$ cat config.mk
export PLATFORM = ihp-sg13g2
export DESIGN_NAME = instr_fetch
export DESIGN_NICKNAME = d
export VERILOG_FILES = /design/src/rtl/instr_fetch.sv
export SDC_FILE = /design/constraint.sdc
export NUM_CORES = 1
export LEC_CHECK = 0
export BUFFER_PORTS_ARGS = -buffer_cell sg13g2_buf_2
export CAP_MARGIN = 20
export CORE_AREA = 22 22 85 88
export CTS_BUF_LIST = sg13g2_buf_4
export DETAILED_ROUTE_END_ITERATION = 16
export DIE_AREA = 0 0 107 110
export PLACE_DENSITY_LB_ADDON = 0.08
export SYNTH_ARGS = -nofsm -noshare
export SYNTH_HDL_FRONTEND = slang
export SYNTH_SLANG_ARGS = --single-unit
export TNS_END_PERCENT = 30
$ cat constraint.sdc
create_clock -name clk_i -period 3 [get_ports clk_i]
set_clock_uncertainty 0.15 [all_clocks]
set_input_delay 0.6 -clock clk_i [delete_from_list [all_inputs] [get_ports clk_i]]
set_output_delay 0.6 -clock clk_i [all_outputs]
set_load 0.05 [all_outputs]
$ cat src/rtl/instr_fetch.sv
// Fetch stage: program counter and run sequencer (IDLE/LOAD/RUN/DONE)
// feeding the instruction ROM address and consuming decoder BranchEn/Ack.
// Optional feature macro: FETCH_CYCLE_COUNT_EN adds a saturating 16-bit
// RUN-cycle counter on cycle_count_o.
module instr_fetch #(
  parameter int unsigned PC_W       = 10,
  parameter int unsigned START_ADDR = 0
) (
  input  logic            clk_i,
  input  logic            rst_ni,
  input  logic            start_i,
  input  logic            stall_i,
  input  logic            branch_en_i,
  input  logic [PC_W-1:0] branch_target_i,
  input  logic            ack_i,
  output logic [PC_W-1:0] prog_ctr_o,
  output logic            running_o,
  output logic            done_o
`ifdef FETCH_CYCLE_COUNT_EN
  ,
  output logic [15:0]     cycle_count_o
`endif
);

  localparam int unsigned CNT_W = 16;
  localparam logic [PC_W-1:0] START_PC = PC_W'(START_ADDR);

  typedef enum logic [1:0] {
    S_IDLE = 2'd0,
    S_LOAD = 2'd1,
    S_RUN  = 2'd2,
    S_DONE = 2'd3
  } state_e;

  state_e          state_q, state_d;
  logic [PC_W-1:0] pc_q, pc_d;
  logic            running_q, running_d;
  logic            done_q, done_d;

  // State, PC and status flag registers
  always_ff @(posedge clk_i or negedge rst_ni) begin
    if (!rst_ni) begin
      state_q   <= S_IDLE;
      pc_q      <= START_PC;
      running_q <= 1'b0;
      done_q    <= 1'b0;
    end else begin
      state_q   <= state_d;
      pc_q      <= pc_d;
      running_q <= running_d;
      done_q    <= done_d;
    end
  end

  // Next-state / next-PC; status flags follow the next state so they are registered
  always_comb begin
    state_d = state_q;
    pc_d    = pc_q;
    unique case (state_q)
      S_IDLE: begin
        if (start_i) begin
          state_d = S_LOAD;
          pc_d    = START_PC;
        end
      end
      S_LOAD: begin
        pc_d = START_PC;
        if (!start_i) state_d = S_RUN;
      end
      S_RUN: begin
        if (start_i) begin
          state_d = S_LOAD;
          pc_d    = START_PC;
        end else if (stall_i) begin
          state_d = S_RUN;
        end else if (ack_i) begin
          // halt: PC stays parked on the halt instruction
          state_d = S_DONE;
        end else if (branch_en_i) begin
          pc_d = branch_target_i;
        end else begin
          pc_d = pc_q + PC_W'(1);
        end
      end
      S_DONE: begin
        if (start_i) begin
          state_d = S_LOAD;
          pc_d    = START_PC;
        end
      end
      default: begin
        state_d = S_IDLE;
        pc_d    = START_PC;
      end
    endcase
    running_d = (state_d == S_RUN);
    done_d    = (state_d == S_DONE);
  end

  assign prog_ctr_o = pc_q;
  assign running_o  = running_q;
  assign done_o     = done_q;

`ifdef FETCH_CYCLE_COUNT_EN
  logic [CNT_W-1:0] cnt_q, cnt_d;

  // Cycle counter register
  always_ff @(posedge clk_i or negedge rst_ni) begin
    if (!rst_ni) cnt_q <= '0;
    else         cnt_q <= cnt_d;
  end

  // Clear in LOAD, count every RUN cycle (stalls included), saturate, hold elsewhere
  always_comb begin
    cnt_d = cnt_q;
    if (state_q == S_LOAD) begin
      cnt_d = '0;
    end else if ((state_q == S_RUN) && (cnt_q != {CNT_W{1'b1}})) begin
      cnt_d = cnt_q + CNT_W'(1);
    end
  end

  assign cycle_count_o = cnt_q;
`endif

endmodule

==> flow_summary.yaml, run 1 <==
sta:
  finalSetupTns_ns: 0
  setup_violations: 0
  period_minus_slack_ns: 1.480
  worst_pin_slew_ns: 0.2335
  slew_headroom: 0.9069
  final.period_utilization: 0.4935
  fmax_ghz: 0.6755
  rsz0062_at_grt: "no"
  finalHoldViolCount: 0
  fanout_violations: 0
  maxSlewViolCount: 0
  timing.hold.ws_ns: 0.1887
cells_and_area:
  syn2layout_area_growth_pct: 20.14
  layout-drive-gt1-share: 0.2482
  n_antenna_cell: 0
  fin_nets: 159
place:
  io_buffers: 27
  hpwl_um: 2775
  gp_congestion: 0.5024
synthesis:
  synth_cells: 107
  synthFlopType: "dfrbpq_1"
  yosys-top-cells-count: "o21ai_1 (17), dfrbpq_1 (14), inv_1 (8)"
  synth_top_cell_by_area: "dfrbpq_1"
  synth.most_common_cell: "o21ai_1"
  yosysUniqueCellTypes: 25
  ys_top_cells_by_area: "dfrbpq_1 (44%), o21ai_1 (9.9%), a22oi_1 (4.9%)"
  synth_top_cell_area_share: 0.4401
  yosysWarnings: 1
  avgSynthCellArea_um2: 14.57
  ys_ff_latch: 14
  synth_area_mm2: 0.001559
  syn-num-nets: 123
  seq_area_frac_synth: 0.4401
clocking:
  worstSkewPairLatency_ns: 0.17
  clk_path_buf_depth: 2
  cts_tree: "done"
  clkSinkCount: 14
  clkTransAtPathRegs_ns: 0.05
  numCtsBuffers: 3
  ctsResizeCount: 0
  h-tree-depth: 1
  cts_root_buf: "buf_4"
  ctsHoldBuffers: 0
  cts_setup_buffers: 0
floorplan:
  tap_cells: 0
  io_pins: 28
  die-height_um: 110
  die_w_um: 107
  initial_core_util: 0.3857
  design.die.area_mm2: 0.01177
  core-area_mm2: 0.004041
  rows: 17
setup_path:
  worst_path_most_repeated_cell: "buf_1"
  setup.worst_path.start_class: "primary input"
  cp_slowest_cell: "buf_1"
  crit_buf_inv: 3
  worst_setup_path_end_kind: "register"
  critical_path_required_ns: 2.90
  arrival_ns: 1.38
  slowest_delay_ns: 0.20
  path_cells: "buf_2 -> buf_1 -> nor4_2 -> buf_1 -> a22oi_1 -> o21ai_1"
  cp_top_family: "buffers and inverters"
  crit_fanout: 8
  path_class: "primary input to register"
pwr:
  peakVddDrop_v: 0.001737
  total_power_mw: 0.3734
  p_per_area_mw_per_mm2: 199.4
  p_leak_nw: 141.4
routing:
  routed_wl_um: 3459
  routed-wl-metal4_um: 28
  metal3WireLength_um: 1686
  wl_per_cell_um: 24.53
  via_per_inst: 6.191
  ant_nets: 0
  drc: 0
  dr.first_iter.drc_count: 48
  vias: 873
  wl_metal2_um: 1744
  drt_pass1_iterations: 4
run:
  cap_viol_max_count: 0
outcome:
  status: "completed"
min_path:
  hp-class: "register to register"
grt:
  grt_overflow: 0
  grt_pass1_vias: 936
  grt_max_degree: 9
  grt_pass1_wl_um: 5515
  grtUsageTotal: 0.04286
  antenna_found_initial: 0
[area by class of cell]
| type | count | area (µm²) |
|---|---|---|
| multi-input combinational | 79 | 782.0 |
| fill | 260 | 2168 |
| sequential | 14 | 685.8 |
| clock buffer | 3 | 43.55 |
| timing repair buffer | 37 | 317.5 |
| inverter | 8 | 43.55 |
[sequential cells by signal, summed over array words and instances, names as in the netlist]
signal      cells
state_q         2
done_o          1
prog_ctr_o     10
running_o       1
[power breakdown]
part           switching (mW)  internal [mW]  total, mW
sequential            0.00274          0.256      0.259
combinational          0.0226         0.0170     0.0397
clock                  0.0376         0.0369     0.0746
[cells by family after synthesis]
logic type,synth area share
buffers and inverters,0.05822
flip-flops,0.4401
AND/OR/NAND/NOR,0.3225
AO/OA/AOI/OAI,0.1791
[layer usage]
layer	up-vias	part of all wire	track usage
Metal1	462	-	-
Metal2	397	0.50	0.1021
Metal3	14	0.49	0.07229
Metal4	0	0.0081	0
Metal5	-	0	0
[tightest hold or removal path, stage by stage (launching register included)]
cell	delay (ns)
dfrbpq_1	0.20
inv_1	0.05
o21ai_1	0.06
[stage by stage]
step                worst slack [ns]  instances  instance area, µm²    util
floorplan                      1.536        107                1559       -
global placement               1.356        138                1829  0.4526
detailed placement             1.341        138                1829  0.4526
CTS                            1.525        141                1872  0.4634
global route                   1.426        141                1872  0.4634
finish                         1.520        141                1872  0.4634
[layout by cell type (no fill, tap or decap)]
cell type and count:
buf_2 27, o21ai_1 17, dfrbpq_1 14, buf_1 10, inv_1 8, a22oi_1 7, and2_1 7, nor2_1 5
nand2_1 5, nor4_1 5, or2_1 4, nand4_1 4, nor3_1 4, nand3_1 4, nor2b_1 3, buf_4 3
nand2b_1 2, or2_2 2, nand3b_1 2, a21o_1 2, nand2b_2 1, nor4_2 1, and4_1 1, nor3_2 1
a221oi_1 1, a21oi_1 1
[path summary, 6_finish.rpt]
kind | start | to | slack (ns) | cells past startpoint
max | start_i | prog_ctr_o[5]$_DFFE_PN0P_ | 1.52 | 6
min reg2reg | prog_ctr_o[8]$_DFFE_PN0P_ | prog_ctr_o[8]$_DFFE_PN0P_ | 0.19 | 2
min in group asynchronous | rst_ni | prog_ctr_o[2]$_DFFE_PN0P_ | 0.52 | 1
max reg2reg | prog_ctr_o[1]$_DFFE_PN0P_ | prog_ctr_o[9]$_DFFE_PN0P_ | 1.73 | 5
max in group asynchronous | rst_ni | done_o$_DFF_PN0_ | 1.88 | 2
min | prog_ctr_o[8]$_DFFE_PN0P_ | prog_ctr_o[8]$_DFFE_PN0P_ | 0.19 | 2
No activity file was read; power rests on OpenSTA's default activity.
==> inputs of run 2 (changes only) <==
--- a/config.mk
+++ b/config.mk
@@ -5,6 +5,7 @@
 export SDC_FILE = /design/constraint.sdc
 export NUM_CORES = 1
 export LEC_CHECK = 0
+export ABC_AREA = 1
 export BUFFER_PORTS_ARGS = -buffer_cell sg13g2_buf_2
 export CAP_MARGIN = 20
 export CORE_AREA = 22 22 85 88
==> constraint.sdc (replaced) <==
create_clock -name clk_i -period 1.4 [get_ports clk_i]
set_clock_uncertainty 0.15 [all_clocks]
set_input_delay 0.28 -clock clk_i [delete_from_list [all_inputs] [get_ports clk_i]]
set_output_delay 0.28 -clock clk_i [all_outputs]
set_load 0.05 [all_outputs]
==> run 2 against run 1 <==
Against the previous run:
- cell count shrank 2.1%
- critical path depth grew 3
- non-clock buffer count shrank 7
- routed wire length shrank 13%
- worst setup slack lost 1.4 ns
- sequential power grew 120%
- first-iteration DRC count shrank 33%
- via count shrank 15%
- synthesized area shrank 8.0%
- worst hold slack lost 0.067 ns
- combinational power grew 100%
- critical endpoint is now prog_ctr_o[9]$_DFFE_PN0P_
- highest routed layer unchanged
==> flow_summary.yaml, run 2 <==
outcome:
  status: "completed"
setup_path:
  r2r_start: "prog_ctr_o[1]$_DFFE_PN0P_"
  reg2regPathDepth: 9
  arrival_ns: 1.21
  setup.worst_path.start_class: "register"
  worst_setup_path_end_kind: "register"
  critical_path_required_ns: 1.31
  r2r-end: "prog_ctr_o[9]$_DFFE_PN0P_"
  path_class: "register to register"
  crit_fanout: 4
  r2r_setup_slack_ns: 0.11
routing:
  dr.first_iter.drc_count: 32
  drt_pass1_iterations: 6
  via_per_inst: 5.370
  vias: 741
  drc: 0
  wl_per_cell_um: 21.86
  ant_nets: 0
  routed_wl_um: 3017
synthesis:
  synthFlopType: "dfrbpq_1"
  seq_area_frac_synth: 0.4785
  avgSynthCellArea_um2: 13.52
  ys_ff_latch: 14
  yosysWarnings: 1
  synth.most_common_cell: "o21ai_1"
  ys_top_cells_by_area: "dfrbpq_1 (48%), o21ai_1 (11%), nor2_1 (7.1%)"
  syn-num-nets: 122
  yosys-top-cells-count: "o21ai_1 (17), inv_1 (16), dfrbpq_1 (14), nor2_1 (14), nand2_1 (13)"
  synth_top_cell_area_share: 0.4785
  synth_cells: 106
  yosysUniqueCellTypes: 15
  synth_area_mm2: 0.001433
  synth_top_cell_by_area: "dfrbpq_1"
floorplan:
  design.die.area_mm2: 0.01177
  core-area_mm2: 0.004041
  tap_cells: 0
  die-height_um: 110
  die_w_um: 107
  rows: 17
  io_pins: 28
  initial_core_util: 0.3547
grt:
  grt_pass1_vias: 816
  grt_pass1_wl_um: 4960
  grt_max_degree: 9
  grtUsageTotal: 0.03900
  antenna_found_initial: 0
  grt_overflow: 0
clocking:
  ctsHoldBuffers: 0
  clkTransAtPathRegs_ns: 0.05
  cts_tree: "done"
  worstSkewPairLatency_ns: 0.18
  clkSinkCount: 14
  clk_path_buf_depth: 2
  ctsResizeCount: 0
  h-tree-depth: 1
  cts_root_buf: "buf_4"
  cts_setup_buffers: 0
  numCtsBuffers: 3
cells_and_area:
  n_antenna_cell: 0
  syn2layout_area_growth_pct: 21.52
  largest_reg_flops: 10
  mostFrequentLayoutCells: "buf_2 (28), o21ai_1 (17), inv_1 (16), dfrbpq_1 (14)"
  layout_commonest_cell: "buf_2"
  layout-drive-gt1-share: 0.2754
  fin_nets: 156
min_path:
  hp-class: "primary input to register"
  holdCritStartpoint: "start_i"
  whs_path_depth: 2
  worstHoldEndpoint: "done_o$_DFF_PN0_"
place:
  place_ws_ns: 0.1446
  gp_congestion: 0.4967
  hpwl_um: 2446
  io_buffers: 27
sta:
  maxSlewViolCount: 0
  finalSetupTns_ns: 0
  setup_violations: 0
  fmax_ghz: 0.7726
  slew_headroom: 0.9187
  fanout_violations: 0
  period_minus_slack_ns: 1.294
  worst_pin_slew_ns: 0.2039
  timing.hold.ws_ns: 0.1221
  fin_ws_ns: 0.1057
  finalHoldViolCount: 0
  rsz0062_at_grt: "yes"
  final.period_utilization: 0.9245
pwr:
  p_leak_nw: 147.1
  peakVddDrop_v: 0.003610
  p_per_area_mw_per_mm2: 461.1
run:
  cap_viol_max_count: 0
[run 2: changes by cell type in the layout (fill, tap and decap cells not counted), moves of 4 or more]
cell / delta
inv_1: +8
nand4_1: -4
a22oi_1: -7
or2_1: -4
and2_1: -7
nand2_1: +8
nor2_1: +8
buf_1: -8
nand2b_1: +6
nor4_1: -5
nand3_1: +6
[run 2: critical path: stages, from the launching register on]
cell	delay, ns
dfrbpq_1	0.22
nand2_2	0.08
nor3_2	0.13
nand3_1	0.18
nor3_2	0.15
nand2_2	0.08
nand2_1	0.04
nand3_1	0.07
nand2_1	0.04
nand2_1	0.04
[run 2: power by group]
part,internal (mW),switching (mW)
registers,0.552,0.00617
clock network,0.0793,0.0848
logic,0.0294,0.0509
[run 2: worst max path at each step]
stage	startpoint	depth (start not counted)	endpoint
floorplan	prog_ctr_o[1]$_DFFE_PN0P_	9	prog_ctr_o[9]$_DFFE_PN0P_
global placement	prog_ctr_o[1]$_DFFE_PN0P_	9	prog_ctr_o[9]$_DFFE_PN0P_
detailed placement	prog_ctr_o[1]$_DFFE_PN0P_	9	prog_ctr_o[9]$_DFFE_PN0P_
CTS	prog_ctr_o[1]$_DFFE_PN0P_	9	prog_ctr_o[9]$_DFFE_PN0P_
global route	prog_ctr_o[1]$_DFFE_PN0P_	9	prog_ctr_o[9]$_DFFE_PN0P_
finish	prog_ctr_o[1]$_DFFE_PN0P_	9	prog_ctr_o[9]$_DFFE_PN0P_
[run 2: area by class of cell]
class                           count  area [µm²]
Clock buffer                        3       43.55
Sequential cell                    14       685.8
Inverter                           17       94.35
Fill cell                         275        2299
Multi-Input combinational cell     74       649.6
Timing Repair Buffer               30       268.5
[run 2: stage by stage]
step,util,cell area (µm²),cells,power (mW)
finish,0.4311,1742,138,0.8031
global route,0.4311,1742,138,0.8283
CTS,0.4302,1738,138,0.8123
detailed placement,0.4194,1695,135,0.6480
global placement,0.4194,1695,135,0.6477
floorplan,-,1433,106,0.6086
[run 2: kinds of logic after synthesis]
logic type             share of synthesized area
buffers and inverters                    0.07089
AOI/OAI and AO/OA                         0.1418
DFF                                       0.4785
and+or+nand+nor                           0.3089
[run 2: per-layer routing]
layer | vias to the layer above | GRT usage | wire, µm
Metal1 | 417 | - | -
Metal2 | 319 | 0.09069 | 1600
Metal3 | 5 | 0.06752 | 1403
Metal4 | 0 | 0 | 13
Metal5 | - | 0 | 0
